===== config.mk =====
export PLATFORM = ihp-sg13g2
export DESIGN_NAME = multicycle_ctrl
export DESIGN_NICKNAME = d
export VERILOG_FILES = /design/src/rtl/multicycle_ctrl.sv
export SDC_FILE = /design/constraint.sdc
export NUM_CORES = 1
export LEC_CHECK = 0
export BUFFER_PORTS_ARGS = -buffer_cell sg13g2_buf_4
export CELL_PAD_IN_SITES_DETAIL_PLACEMENT = 1
export CELL_PAD_IN_SITES_GLOBAL_PLACEMENT = 1
export CORE_MARGIN = 20
export CORE_UTILIZATION = 40
export CTS_CLUSTER_DIAMETER = 40
export CTS_CLUSTER_SIZE = 6
export DETAILED_ROUTE_END_ITERATION = 12
export PLACE_DENSITY_LB_ADDON = 0.1
export SLEW_MARGIN = 20
export SYNTH_ARGS = -nofsm -noshare
export SYNTH_HDL_FRONTEND = slang
export SYNTH_SLANG_ARGS = --single-unit

===== constraint.sdc =====
create_clock -name clk -period 2.2 [get_ports clk]
set_clock_uncertainty 0.15 [all_clocks]
set_input_delay 0.44 -clock clk [delete_from_list [all_inputs] [get_ports clk]]
set_output_delay 0.44 -clock clk [all_outputs]
set_load 0.005 [all_outputs]

===== src/rtl/multicycle_ctrl.sv =====
// ============================================================================
// Module      : multicycle_ctrl
// Description : Main control FSM for the RV32I multicycle core. Sequences the
//               shared datapath and runs the memory ready/req handshake with an
//               optional wait timeout.
// Revision    : 1.0 - initial release
// ============================================================================
`default_nettype none

module multicycle_ctrl #(
    parameter int MEM_TIMEOUT = 16
) (
    input  logic       clk,
    input  logic       rst,
    input  logic [6:0] opcode,
    input  logic [2:0] funct3,
    input  logic       alu_zero,
    input  logic       alu_lt,
    input  logic       alu_ltu,
    input  logic       mem_ready,
    output logic       mem_req,
    output logic       mem_write,
    output logic       adr_src,
    output logic       ir_write,
    output logic       pc_write,
    output logic       reg_write,
    output logic [1:0] alu_src_a,
    output logic [1:0] alu_src_b,
    output logic [1:0] alu_op,
    output logic [1:0] result_src,
    output logic       instr_done,
    output logic       illegal,
    output logic       bus_err,
    output logic [3:0] state
);

    localparam logic [3:0] c_FETCH    = 4'd0;
    localparam logic [3:0] c_DECODE   = 4'd1;
    localparam logic [3:0] c_MEMADR   = 4'd2;
    localparam logic [3:0] c_MEMREAD  = 4'd3;
    localparam logic [3:0] c_MEMWB    = 4'd4;
    localparam logic [3:0] c_MEMWRITE = 4'd5;
    localparam logic [3:0] c_EXEC_R   = 4'd6;
    localparam logic [3:0] c_EXEC_I   = 4'd7;
    localparam logic [3:0] c_ALUWB    = 4'd8;
    localparam logic [3:0] c_BRANCH   = 4'd9;
    localparam logic [3:0] c_JAL      = 4'd10;
    localparam logic [3:0] c_JALR1    = 4'd11;
    localparam logic [3:0] c_JALR2    = 4'd12;

    localparam logic [6:0] c_OP_LOAD  = 7'b0000011;
    localparam logic [6:0] c_OP_STORE = 7'b0100011;
    localparam logic [6:0] c_OP_R     = 7'b0110011;
    localparam logic [6:0] c_OP_I     = 7'b0010011;
    localparam logic [6:0] c_OP_BR    = 7'b1100011;
    localparam logic [6:0] c_OP_JAL   = 7'b1101111;
    localparam logic [6:0] c_OP_JALR  = 7'b1100111;
    localparam logic [6:0] c_OP_AUIPC = 7'b0010111;

    localparam logic [7:0] c_TIMEOUT      = 8'(MEM_TIMEOUT);
    localparam logic [7:0] c_TIMEOUT_LAST = c_TIMEOUT - 8'd1;

    logic [3:0] r_state;
    logic [3:0] w_next;
    logic [7:0] r_wait_cnt;
    logic       w_mem_req;
    logic       w_timeout;
    logic       w_taken;
    logic       w_br_illegal;
    logic       w_mem_write;
    logic       w_ir_write;
    logic       w_pc_write;
    logic       w_reg_write;
    logic       w_instr_done;
    logic       w_illegal;

    assign w_mem_req = (r_state == c_FETCH) || (r_state == c_MEMREAD) ||
                       (r_state == c_MEMWRITE);
    // Ready in the same cycle as the limit wins, so the timeout needs !mem_ready.
    assign w_timeout = (c_TIMEOUT != 8'd0) && w_mem_req && !mem_ready &&
                       (r_wait_cnt == c_TIMEOUT_LAST);

    always_comb begin
        w_taken      = 1'b0;
        w_br_illegal = 1'b0;
        case (funct3)
            3'b000:  w_taken = alu_zero;
            3'b001:  w_taken = !alu_zero;
            3'b100:  w_taken = alu_lt;
            3'b101:  w_taken = !alu_lt;
            3'b110:  w_taken = alu_ltu;
            3'b111:  w_taken = !alu_ltu;
            default: w_br_illegal = 1'b1;
        endcase
    end

    always_comb begin
        w_next       = r_state;
        w_mem_write  = 1'b0;
        adr_src      = 1'b0;
        w_ir_write   = 1'b0;
        w_pc_write   = 1'b0;
        w_reg_write  = 1'b0;
        alu_src_a    = 2'b00;
        alu_src_b    = 2'b00;
        alu_op       = 2'b00;
        result_src   = 2'b00;
        w_instr_done = 1'b0;
        w_illegal    = 1'b0;
        case (r_state)
            c_FETCH: begin
                alu_src_b  = 2'b10;
                result_src = 2'b10;
                w_ir_write = mem_ready;
                w_pc_write = mem_ready;
                if (mem_ready) w_next = c_DECODE;
            end
            c_DECODE: begin
                alu_src_a = 2'b01;
                alu_src_b = 2'b01;
                case (opcode)
                    c_OP_LOAD, c_OP_STORE: w_next = c_MEMADR;
                    c_OP_R:                w_next = c_EXEC_R;
                    c_OP_I:                w_next = c_EXEC_I;
                    c_OP_BR:               w_next = c_BRANCH;
                    c_OP_JAL:              w_next = c_JAL;
                    c_OP_JALR:             w_next = c_JALR1;
                    c_OP_AUIPC:            w_next = c_ALUWB;
                    default: begin
                        w_next       = c_FETCH;
                        w_illegal    = 1'b1;
                        w_instr_done = 1'b1;
                    end
                endcase
            end
            c_MEMADR: begin
                alu_src_a = 2'b10;
                alu_src_b = 2'b01;
                w_next    = (opcode == c_OP_LOAD) ? c_MEMREAD : c_MEMWRITE;
            end
            c_MEMREAD: begin
                adr_src = 1'b1;
                if (mem_ready) begin
                    w_next = c_MEMWB;
                end else if (w_timeout) begin
                    w_next       = c_FETCH;
                    w_instr_done = 1'b1;
                end
            end
            c_MEMWB: begin
                result_src   = 2'b01;
                w_reg_write  = 1'b1;
                w_instr_done = 1'b1;
                w_next       = c_FETCH;
            end
            c_MEMWRITE: begin
                w_mem_write = 1'b1;
                adr_src     = 1'b1;
                if (mem_ready || w_timeout) begin
                    w_next       = c_FETCH;
                    w_instr_done = 1'b1;
                end
            end
            c_EXEC_R: begin
                alu_src_a = 2'b10;
                alu_op    = 2'b10;
                w_next    = c_ALUWB;
            end
            c_EXEC_I: begin
                alu_src_a = 2'b10;
                alu_src_b = 2'b01;
                alu_op    = 2'b10;
                w_next    = c_ALUWB;
            end
            c_ALUWB: begin
                w_reg_write  = 1'b1;
                w_instr_done = 1'b1;
                w_next       = c_FETCH;
            end
            c_BRANCH: begin
                alu_src_a    = 2'b10;
                alu_op       = 2'b01;
                w_instr_done = 1'b1;
                w_pc_write   = w_taken;
                w_illegal    = w_br_illegal;
                w_next       = c_FETCH;
            end
            c_JAL: begin
                alu_src_a  = 2'b01;
                alu_src_b  = 2'b10;
                w_pc_write = 1'b1;
                w_next     = c_ALUWB;
            end
            c_JALR1: begin
                alu_src_a = 2'b10;
                alu_src_b = 2'b01;
                w_next    = c_JALR2;
            end
            c_JALR2: begin
                alu_src_a  = 2'b01;
                alu_src_b  = 2'b10;
                w_pc_write = 1'b1;
                w_next     = c_ALUWB;
            end
            default: w_next = c_FETCH;
        endcase
    end

    always_ff @(posedge clk) begin
        if (rst) begin
            r_state    <= c_FETCH;
            r_wait_cnt <= 8'd0;
        end else begin
            r_state <= w_next;
            // A FETCH timeout keeps the state, so it must clear the count explicitly.
            if ((w_next != r_state) || mem_ready || w_timeout) begin
                r_wait_cnt <= 8'd0;
            end else if (w_mem_req) begin
                r_wait_cnt <= r_wait_cnt + 8'd1;
            end
        end
    end

    assign mem_req    = w_mem_req    & ~rst;
    assign mem_write  = w_mem_write  & ~rst;
    assign ir_write   = w_ir_write   & ~rst;
    assign pc_write   = w_pc_write   & ~rst;
    assign reg_write  = w_reg_write  & ~rst;
    assign instr_done = w_instr_done & ~rst;
    assign illegal    = w_illegal    & ~rst;
    assign bus_err    = w_timeout    & ~rst;
    assign state      = r_state;

endmodule

`default_nettype wire


# [After elaboration in Yosys (flattened, before gate mapping)]
# Index checks and enable logic that the tools add are counted.
[op_classes] add_sub_neg=1 bitwise_logic=9 eq_ne=27 mux=24 reduce_logical=27
[op_table] cell="$pmux W4 S7" n=2
[op_table] cell="$eq A7 B7 Y1 const B" n=3
[op_table] cell="$eq A4 B4 Y1 const B" n=5
[op_table] cell="$eq A4 B3 Y1 const B" n=4
[op_table] cell="$mux W4" n=4
[op_table] cell="$pmux W2 S2" n=4
[op_table] cell="$eq A7 B5 Y1 const B" n=2
[op_table] cell="$eq A7 B6 Y1 const B" n=2
[op_table] cell="$eq A3 B3 Y1 const B" n=4
[op_table] cell="$reduce_or A2 Y1" n=6
[op_table] cell="$mux W1" n=9
[op_table] cell="$reduce_or A3 Y1" n=3
[op_table] cell="$add A8 B1 Y8 const B" n=1
[op_table] cell="$and A1 B1 Y1" n=8
[op_table] cell="$eq A4 B2 Y1 const B" n=2
[op_table] cell="$eq A8 B4 Y1 const B" n=1
[op_table] cell="$reduce_or A4 Y1" n=2
[op_table] cell="$reduce_or A8 Y1" n=1
[op_table] cell="$eq A7 B2 Y1 const B" n=1
[op_table] cell="$pmux W1 S6" n=1
[op_table] cell="$reduce_or A6 Y1" n=1
[op_table] cell="$logic_or A1 B1 Y1" n=5
[op_table] cell="$reduce_or A5 Y1" n=1
[op_table] cell="$eq A4 B1 Y1 const B" n=1
[op_table] cell="11 further kinds" n=15
[word_totals] in_bits=16 out_inout_bits=21 reg_bits=12

# [Logic depth before layout (Yosys ltp)]
# Gate-level depths: netlist (run 1).
[depth] ltp_word=12 depth_mapped=9 mapped_depth_nobuf=6

# [Worst setup path after synthesis (run 1)]
# OpenSTA, ideal clock, no wires.
[synth_timing] kind="input-to-output" from="input opcode[3]" to="output instr_done" slack_ns=0.549 arrival_time_ns=1.061 path_stages=5 n_path_buf=0 cell_sequence="nand3b_1 -> or2_2 -> and3_1 -> a22oi_1 -> a21oi_1"
[synth_between] elab_chain_cells=5
[synth_rtl] element="start, declared" line="15" rtl="input logic [6:0] opcode,"
[synth_rtl] element="$eq A7 B2 Y1, or another cell as far along" line="121" rtl="case (opcode)"
[synth_rtl] element="$reduce_or A8 Y1 (no source line) *"
[synth_rtl] element="$mux W1 *" line="121"
[synth_rtl] element="$pmux W1 S4 *" line="110" rtl="case (r_state)"
[synth_rtl] element="$and A1 B1 Y1 *" line="229" rtl="assign instr_done = w_instr_done & ~rst;"
[synth_rtl] element="end, declared" line="31" rtl="output logic instr_done,"
# Mark *: on every way between the ends. The rest lies on a longest branch, timed or not.

# [Worst setup path in the final report (run 1)]
[layout_timing] from="register r_state[1] (netlist: state[1])" to="output instr_done"
[layout_between] elab_chain_cells=9
[layout_rtl] element="start, declared" line="63" rtl="logic [3:0] r_state;"
[layout_rtl] element="start signal, assigned" line="211" rtl="r_state <= c_FETCH;"
[layout_rtl] element="start signal, assigned" line="214" rtl="r_state <= w_next;"
[layout_rtl] element="$eq A4 B2 Y1 or $logic_not A4 Y1 (tied branches)" line="77, 110"
[layout_rtl] element="$logic_or A1 B1 Y1 (2 in series)" line="77" rtl="assign w_mem_req = (r_state == c_FETCH) || (r_state == c_MEMREAD) ||"
[layout_rtl] element="$logic_and A1 B1 Y1 (2 in series)" line="80" rtl="assign w_timeout = (c_TIMEOUT != 8'd0) && w_mem_req && !mem_ready &&"
[layout_rtl] element="$mux W1 or $logic_or A1 B1 Y1 (tied branches)" line="145, 159"
[layout_rtl] element="$mux W1 (on tied branches)" line="143, 159"
[layout_rtl] element="$pmux W1 S4 *" line="110"
[layout_rtl] element="$and A1 B1 Y1 *" line="229"
# Marked as above.

==> results.sh, run 1 <==
export IMPL_switching_power_uw=93.7
export IMPL_worstPathArrival_ns=1.32
export IMPL_cts_made_buffers=3
export IMPL_die_h_um=115
export IMPL_synthCells=177
export IMPL_clk_pin_slew_ns=0.04
export IMPL_overflow=0
export IMPL_ys_types=33
export IMPL_start_util_pct=41.8
export IMPL_fmax_ghz=0.523
export IMPL_cts_resized=0
export IMPL_nWellTaps=0
export IMPL_critPathMaxFanout=8
export IMPL_required_ns=1.61
export IMPL_slew_headroom_pct=90.7
export IMPL_swShare_pct=19.2
export IMPL_dr_pass1_iters=4
export IMPL_io_buffers=36
export IMPL_use_metal4_pct=0
export IMPL_dieArea_um2=13200
export IMPL_pwr_share_comb_pct=18.5
export IMPL_viasPerCell=5.96
export IMPL_synth_seq_cells=12
export IMPL_sequentialPowerShare_pct=62.2
export IMPL_drv_fanout=0
export IMPL_postCtsSetupBuffers=0
export IMPL_setup_violations=0
export IMPL_rsz0062_at_grt="false"
export IMPL_grt_pass1_vias=1413
export IMPL_max_cap_viol_count=0
export IMPL_p_clk_share_pct=19.3
export IMPL_route_metal4_wl_um=76
export IMPL_ir_worst_vdd_v=0.00226
export IMPL_cts_sinks=12
export IMPL_status="finished, final reports clean"
export IMPL_top_usage_layer="Metal2"
export IMPL_hp_class="reg -> reg"
export IMPL_boundaryPins=37
export IMPL_diodes=0
export IMPL_grt_usage_pct=6.18
export IMPL_wirelength_metal2_um=3520
export IMPL_drive_gt1_share_pct=23.7
export IMPL_drt_total_wl_um=5820
export IMPL_core_area_um2=5340
export IMPL_finalHoldViolCount=0
export IMPL_period_share_pct=87.0
export IMPL_startpoint_type="flop"
export IMPL_drc=0
export IMPL_worst_slew_pin_slew_ns=0.234
export IMPL_fin_nets=246
export IMPL_clk_latency_ns=0.17
export IMPL_cts_tree="built"
export IMPL_dieWidth_um=115
export IMPL_rows=19
export IMPL_grt_pass1_wl_um=8970
export IMPL_grt_max_degree=9
export IMPL_antenna_left=0
export IMPL_ys_warn_count=1
export IMPL_hpwl_um=4870
export IMPL_postCtsHoldBufs=0
export IMPL_ys_seq_area_share_pct=26.3
export IMPL_drt_iter0_drc=98
export IMPL_slew_viol_final=0
export IMPL_multi_input_area_um2=1510
export IMPL_use_metal2_pct=17.4
export IMPL_nFillCells=402
export IMPL_vias=1358
export IMPL_worst_setup_path_type="reg -> out"
export IMPL_period_needed_ns=1.91
export IMPL_wl_metal3_um=2220
export IMPL_area_growth_pct=28.5
export IMPL_synthFlopType="dfrbpq_1"
export IMPL_cts_htree_levels=1
export IMPL_clockRootBuffer="buf_4"
export IMPL_intPower_uw=393
export IMPL_grtUsagemetal3_pct=8.46
export IMPL_postSynthAreaPerCell_um2=12.6
export IMPL_wire_per_inst_um=25.5
export IMPL_hold_slack_ns=0.222
export IMPL_clockBufferDepth=2
export IMPL_setup_tns_ns=0
export IMPL_regArea_um2=588
export IMPL_antenna_found_initial=0
export IMPL_netlist_area_um2=2240
export IMPL_leakage_nw=147
export IMPL_critPathCaptureType="output port"
export IMPL_place_gp_congestion=0.472
export IMPL_power_density_nw_per_um2=170
flip-flops by register name (all words and copies together), names as in the netlist:
signal	cells
r_wait_cnt	8
state	4
layer usage:
| layer | share of wire, % | vias up |
|---|---|---|
| Metal1 | - | 713 |
| Metal2 | 61 | 625 |
| Metal3 | 38 | 20 |
| Metal4 | 1.3 | 0 |
| Metal5 | 0 | - |
stage by stage:
stage	instances	setup WS (ns)	instance area, um2	total power, mW	util (%)
floorplan	188	0.549	2320	0.353	-
global placement	225	0.294	2830	0.393	52.9
detailed placement	225	0.257	2830	0.396	52.9
CTS	228	0.284	2870	0.490	53.8
global route	228	0.182	2870	0.506	53.8
finish	228	0.287	2870	0.487	53.8
worst paths after layout:
path	start	end	slack, ns	cells after the start
max	state[1]	instr_done	0.29	6
max reg2reg	state[1]	r_wait_cnt[4]	0.41	8
min	r_wait_cnt[7]	r_wait_cnt[7]	0.22	2
min reg2reg	r_wait_cnt[7]	r_wait_cnt[7]	0.22	2
synthesized netlist by cell type, types with 2 or more instances:
cell type,n,share of area [%]
a21o_1,2,1.1
or3_1,2,1.1
buf_2,5,2.0
xor2_1,11,7.1
nand3b_1,2,1.1
mux2_1,2,1.6
nor2_1,21,6.8
nor2_2,9,4.4
a22oi_1,6,2.9
nand2_1,11,3.6
nand3_1,6,2.4
and4_1,3,1.9
xnor2_1,2,1.3
dfrbpq_1,12,26
a221oi_1,4,2.6
nor3_1,13,5.3
or2_1,4,1.6
or2_2,2,0.97
buf_1,6,1.9
inv_1,5,1.2
and2_1,6,2.4
o21ai_1,7,2.8
nor4_1,3,1.5
nor4_2,2,1.9
a21oi_1,10,4.1
nand4_1,4,1.9
nor2b_1,6,2.4
nand2b_1,6,2.4
cell type report:
type | count | area share (%)
Clock buffer | 3 | 1.52
Sequential cell | 12 | 20.5
Timing Repair Buffer | 49 | 21.5
Tie cell | 12 | 3.03
Inverter | 5 | 0.948
Multi-Input combinational cell | 147 | 52.6
critical path, stage by stage, from the launching register on:
cell and delay [ns]:
dfrbpq_1 0.25, buf_1 0.19, nand2b_1 0.16, nor3_1 0.21, a22oi_1 0.10, a21oi_1 0.12, buf_4 0.11
placed cells by master (no fill, tap or decap):
cell,netlist,final
buf_4,1,39
nor2_1,21,21
nor3_1,13,13
buf_1,6,13
dfrbpq_1,12,12
tiehi,1,12
nand2_1,11,11
xor2_1,11,11
a21oi_1,10,10
nor2_2,9,9
o21ai_1,7,7
nor2b_1,6,6
nand2b_1,6,6
nand3_1,6,6
and2_1,6,6
a22oi_1,6,6
inv_1,5,5
or2_1,4,4
a221oi_1,4,4
nand4_1,4,4
and4_1,3,3
nor4_1,3,3
xnor2_1,2,2
mux2_1,2,2
nand3b_1,2,2
or2_2,2,2
nor4_2,2,2
a21o_1,2,2
or3_1,2,2
nand2b_2,1,1
nor3_2,1,1
and3_1,1,1
power by group through the flow:
stage	Clock [mW]	Sequential [mW]	Combinational (mW)
CTS	0.0966	0.303	0.0905
global route	0.105	0.303	0.0987
finish	0.0940	0.303	0.0903
global placement	0	0.306	0.0864
detailed placement	0	0.306	0.0900
floorplan	0	0.305	0.0479
kinds of logic after synthesis:
logic type,synth area share [%]
and+or+nand+nor,43.9
AOI/OAI and AO/OA,13.5
buffers and inverters,5.84
xor gates and xnor gates,8.44
DFF,26.3
muxes,1.62
other,0.325
Power figures use the tool's default switching activity.
==> inputs of run 2 (changes only) <==
CORE_UTILIZATION = 44   (was 40)
==> run 2 against run 1 <==
Sequential power barely moved. Sequential share of layout area barely moved. Via count rose by 2.6%. Worst setup slack lost 0.066 ns. Non-clock buffer count unchanged. Register-to-register slack improved by 0.02 ns. Flip-flop and latch count stayed put. Power hardly changed. First-iteration DRC count up 28%. Cell area about the same. Wire length is 1.1% lower.
==> results.sh, run 2 (synthesis gave the netlist of run 1 again) <==
export IMPL_status="finished, final reports clean"
export IMPL_cts_resized=0
export IMPL_rows=18
export IMPL_fmax_ghz=0.505
export IMPL_cp_slowest_cell="dfrbpq_1"
export IMPL_final_common_cell="buf_4"
export IMPL_overflow=0
export IMPL_final_cells=228
export IMPL_postCtsSetupBuffers=0
export IMPL_regArea_um2=588
export IMPL_slew_viol_final=0
export IMPL_area_growth_pct=28.6
export IMPL_wl_metal3_um=2550
export IMPL_layout_setup_ws_ns=0.221
export IMPL_slew_headroom_pct=89.9
export IMPL_nFillCells=368
export IMPL_ir_worst_vdd_v=0.00141
export IMPL_io_buffers=36
export IMPL_drt_iter0_drc=125
export IMPL_switching_power_uw=94.2
export IMPL_core_area_um2=4830
export IMPL_cts_tree="built"
export IMPL_place_area_um2=2830
export IMPL_wirelength_metal2_um=3090
export IMPL_hpwl_um=4800
export IMPL_nWellTaps=0
export IMPL_max_cap_viol_count=0
export IMPL_top_register="r_wait_cnt"
export IMPL_boundaryPins=37
export IMPL_die_h_um=111
export IMPL_diodes=0
export IMPL_setup_violations=0
export IMPL_dr_pass1_iters=4
export IMPL_power_density_nw_per_um2=170
export IMPL_drv_fanout=0
export IMPL_required_ns=1.61
export IMPL_worst_setup_path_type="reg -> out"
export IMPL_place_gp_congestion=0.522
export IMPL_postCtsHoldBufs=0
export IMPL_leakage_nw=111
export IMPL_sequentialPowerShare_pct=62.1
export IMPL_finalHoldViolCount=0
export IMPL_swShare_pct=19.3
export IMPL_critPathCaptureType="output port"
export IMPL_start_util_pct=46.2
export IMPL_final_cell_area_um2=2870
export IMPL_setup_tns_ns=0
export IMPL_grt_pass1_wl_um=9310
export IMPL_antenna_found_initial=0
export IMPL_largest_register_ffs=8
export IMPL_wire_per_inst_um=25.2
export IMPL_period_needed_ns=1.98
export IMPL_cts_made_buffers=3
export IMPL_antenna_left=0
export IMPL_clk_latency_ns=0.17
export IMPL_worstPathArrival_ns=1.39
export IMPL_grt_usage_pct=6.61
export IMPL_cts_htree_levels=1
export IMPL_final_cell_mix="buf_4, nor2_1, nor3_1"
export IMPL_rsz0062_at_grt="false"
export IMPL_drt_total_wl_um=5750
export IMPL_crit_path_max_incr_delay_ns=0.28
export IMPL_fin_nets=246
export IMPL_drive_gt1_share_pct=24.1
export IMPL_clockRootBuffer="buf_4"
export IMPL_clk_pin_slew_ns=0.04
export IMPL_hp_class="reg -> reg"
export IMPL_route_metal4_wl_um=114
export IMPL_path_cells="buf_1 -> nand2b_2 -> nor3_2 -> a22oi_1 -> a21oi_1 -> buf_4"
export IMPL_place_ws_ns=0.285
export IMPL_grt_max_degree=9
export IMPL_multi_input_area_um2=1510
export IMPL_vias=1393
export IMPL_pwr_share_comb_pct=18.4
export IMPL_worst_slew_pin_slew_ns=0.254
export IMPL_dp_cells=225
export IMPL_p_clk_share_pct=19.5
export IMPL_dieArea_um2=12400
export IMPL_period_share_pct=90.0
export IMPL_grt_pass1_vias=1453
export IMPL_critPathMaxFanout=8
export IMPL_dieWidth_um=111
export IMPL_clockBufferDepth=2
export IMPL_viasPerCell=6.11
export IMPL_drc=0
export IMPL_startpoint_type="flop"
export IMPL_cts_sinks=12
export IMPL_intPower_uw=393
==> run 2: changes by cell type in the layout (fill, tap and decap cells not counted) <==
cell   before  now
buf_1      13   12
buf_2       0    1
==> run 2: critical path: cells and delay by family (launching register included) <==
family,cells,cell delay [ns]
AO/OA/AOI/OAI,2,0.25
buffers and inverters,2,0.30
flip-flops,1,0.28
AND/OR/NAND/NOR,2,0.40
==> run 2: metrics by stage <==
stage	power (mW)	hold slack, ns	util (%)
2_1_floorplan	0.353	0.177	-
6_report	0.488	0.220	59.5
3_5_place_dp	0.396	0.196	58.6
3_3_place_gp	0.392	0.200	58.6
4_1_cts	0.490	0.227	59.5
5_1_grt	0.506	0.236	59.5
==> run 2: layer usage <==
metal   global-route usage [%]  part of all wire [%]  vias to the layer above
Metal2                    17.3                    54                      646
Metal1                       -                     -                      719
Metal5                       0                     0                        -
Metal3                    10.1                    44                       28
Metal4                       0                   2.0                        0
==> run 2: area by class of cell <==
type / count / share of cell area (%)
clock buffers: 3 / 1.52
repair buffers: 49 / 21.5
tie cells: 12 / 3.03
inverters: 5 / 0.947
flip-flops and latches: 12 / 20.5
multi-input cells: 147 / 52.5
==> run 2: power by group through the flow <==
stage | Combinational (mW) | Sequential (mW) | Clock (mW)
floorplan | 0.0479 | 0.305 | 0
global placement | 0.0860 | 0.306 | 0
CTS | 0.0898 | 0.302 | 0.0975
detailed placement | 0.0892 | 0.306 | 0
finish | 0.0898 | 0.303 | 0.0952
global route | 0.0993 | 0.303 | 0.104
==> run 2: final timing paths <==
| kind | start | end | slack, ns | depth (start not counted) |
|---|---|---|---|---|
| worst max register to register | state[0] | r_wait_cnt[7] | 0.43 | 8 |
| worst min-delay path | r_wait_cnt[7] | r_wait_cnt[7] | 0.22 | 2 |
| worst min register to register | r_wait_cnt[7] | r_wait_cnt[7] | 0.22 | 2 |
| worst max-delay path | state[0] | instr_done | 0.22 | 6 |
==> inputs of run 3 (changes only) <==
CORE_ASPECT_RATIO = 0.8   (was default)
MAX_ROUTING_LAYER = Metal4   (was default)
==> run 3 against run 2 <==
Clock-buffer cell count unchanged. Combinational power is 1% higher. Sequential share of layout area shrank 0.064 points. Via count is 2.2% higher. Critical endpoint unchanged.
==> results.sh, run 3 (synthesis gave the netlist of run 1 again) <==
export IMPL_drive_gt1_share_pct=24.5
export IMPL_critPathCaptureType="output port"
export IMPL_largest_register_ffs=8
export IMPL_top_register="r_wait_cnt"
export IMPL_antenna_left=0
export IMPL_dieWidth_um=120
export IMPL_clockRootBuffer="buf_4"
export IMPL_cts_resized=0
export IMPL_swShare_pct=20.3
export IMPL_switching_power_uw=100
export IMPL_drt_iter0_drc=130
export IMPL_fmax_ghz=0.508
export IMPL_drc=0
export IMPL_cts_htree_levels=1
export IMPL_place_area_um2=2840
export IMPL_slew_headroom_pct=90.1
export IMPL_viasPerCell=6.22
export IMPL_place_gp_congestion=0.638
export IMPL_pwr_share_comb_pct=18.4
export IMPL_boundaryPins=37
export IMPL_die_h_um=104
export IMPL_clk_pin_slew_ns=0.05
export IMPL_dp_cells=226
export IMPL_final_core_util_pct=60.2
export IMPL_rows=16
export IMPL_hold_slack_ns=0.224
export IMPL_layout_setup_ws_ns=0.231
export IMPL_overflow=0
export IMPL_start_util_pct=46.7
export IMPL_grt_max_degree=9
export IMPL_setup_tns_ns=0
export IMPL_nWellTaps=0
export IMPL_drv_fanout=0
export IMPL_cts_sinks=12
export IMPL_worst_setup_path_type="in -> out"
export IMPL_postCtsSetupBuffers=0
export IMPL_period_needed_ns=1.97
export IMPL_total_power_uw=494
export IMPL_finalHoldViolCount=0
export IMPL_clockBufferDepth=2
export IMPL_leakage_nw=110
export IMPL_core_area_um2=4790
export IMPL_required_ns=1.61
export IMPL_final_cell_mix="buf_4, nor2_1, nor3_1"
export IMPL_io_buffers=36
export IMPL_rsz0062_at_grt="false"
export IMPL_drt_total_wl_um=6110
export IMPL_diodes=0
export IMPL_grt_usage_pct=9.70
export IMPL_ir_worst_vdd_v=0.00137
export IMPL_p_clk_share_pct=20.2
export IMPL_sequentialPowerShare_pct=61.4
export IMPL_dieArea_um2=12400
export IMPL_vias=1424
export IMPL_postCtsHoldBufs=0
export IMPL_final_cells=229
export IMPL_dr_pass1_iters=4
export IMPL_grt_pass1_wl_um=9770
export IMPL_clk_latency_ns=0.17
export IMPL_final_common_cell="buf_4"
export IMPL_grt_pass1_vias=1488
export IMPL_period_share_pct=89.5
export IMPL_setup_violations=0
export IMPL_fin_nets=247
export IMPL_final_cell_area_um2=2880
export IMPL_area_growth_pct=29.0
export IMPL_slew_viol_final=0
export IMPL_critPathMaxFanout=6
export IMPL_place_ws_ns=0.242
export IMPL_hp_class="reg -> reg"
export IMPL_wire_per_inst_um=26.7
export IMPL_worst_slew_pin_slew_ns=0.248
export IMPL_max_cap_viol_count=0
export IMPL_status="finished, final reports clean"
export IMPL_nFillCells=365
export IMPL_power_density_nw_per_um2=171
export IMPL_cts_tree="built"
export IMPL_intPower_uw=393
export IMPL_worstPathArrival_ns=1.38
export IMPL_antenna_found_initial=0
export IMPL_cts_made_buffers=3
export IMPL_startpoint_type="primary input"
export IMPL_hpwl_um=5210
## run 3: power groups by stage
stage | logic (mW) | clock network [mW] | registers (mW)
6_report | 0.0911 | 0.0996 | 0.303
3_3_place_gp | 0.0863 | 0 | 0.306
4_1_cts | 0.0911 | 0.0996 | 0.303
2_1_floorplan | 0.0479 | 0 | 0.305
5_1_grt | 0.100 | 0.107 | 0.303
3_5_place_dp | 0.0909 | 0 | 0.307
## run 3: worst paths after layout
check | startpoint | endpoint | slack (ns) | cells past startpoint
min | r_wait_cnt[4] | r_wait_cnt[4] | 0.22 | 2
max | opcode[3] | instr_done | 0.23 | 7
min reg2reg | r_wait_cnt[4] | r_wait_cnt[4] | 0.22 | 2
max reg2reg | state[0] | r_wait_cnt[7] | 0.41 | 9
## run 3: worst max-delay path, cell delays in order
cell and delay, ns:
buf_4 0.06, nand3b_1 0.23, or2_2 0.21, and3_1 0.10
a22oi_1 0.12, a21oi_1 0.12, buf_4 0.10
## run 3: area by class of cell
cell class	count	area (um2)	area share, %
Clock buffer	3	43.5	1.51
Inverter	5	27.2	0.944
Multi-Input combinational cell	147	1510	52.4
Sequential cell	12	588	20.4
Tie cell	12	87.1	3.02
Timing Repair Buffer	50	628	21.8
## run 3: per-layer routing
metal | GRT usage (%) | vias up | routed length [um]
Metal1 | - | 715 | -
Metal2 | 17.9 | 656 | 3180
Metal3 | 10.7 | 53 | 2650
Metal4 | 0.231 | 0 | 285
Metal5 | - | - | 0
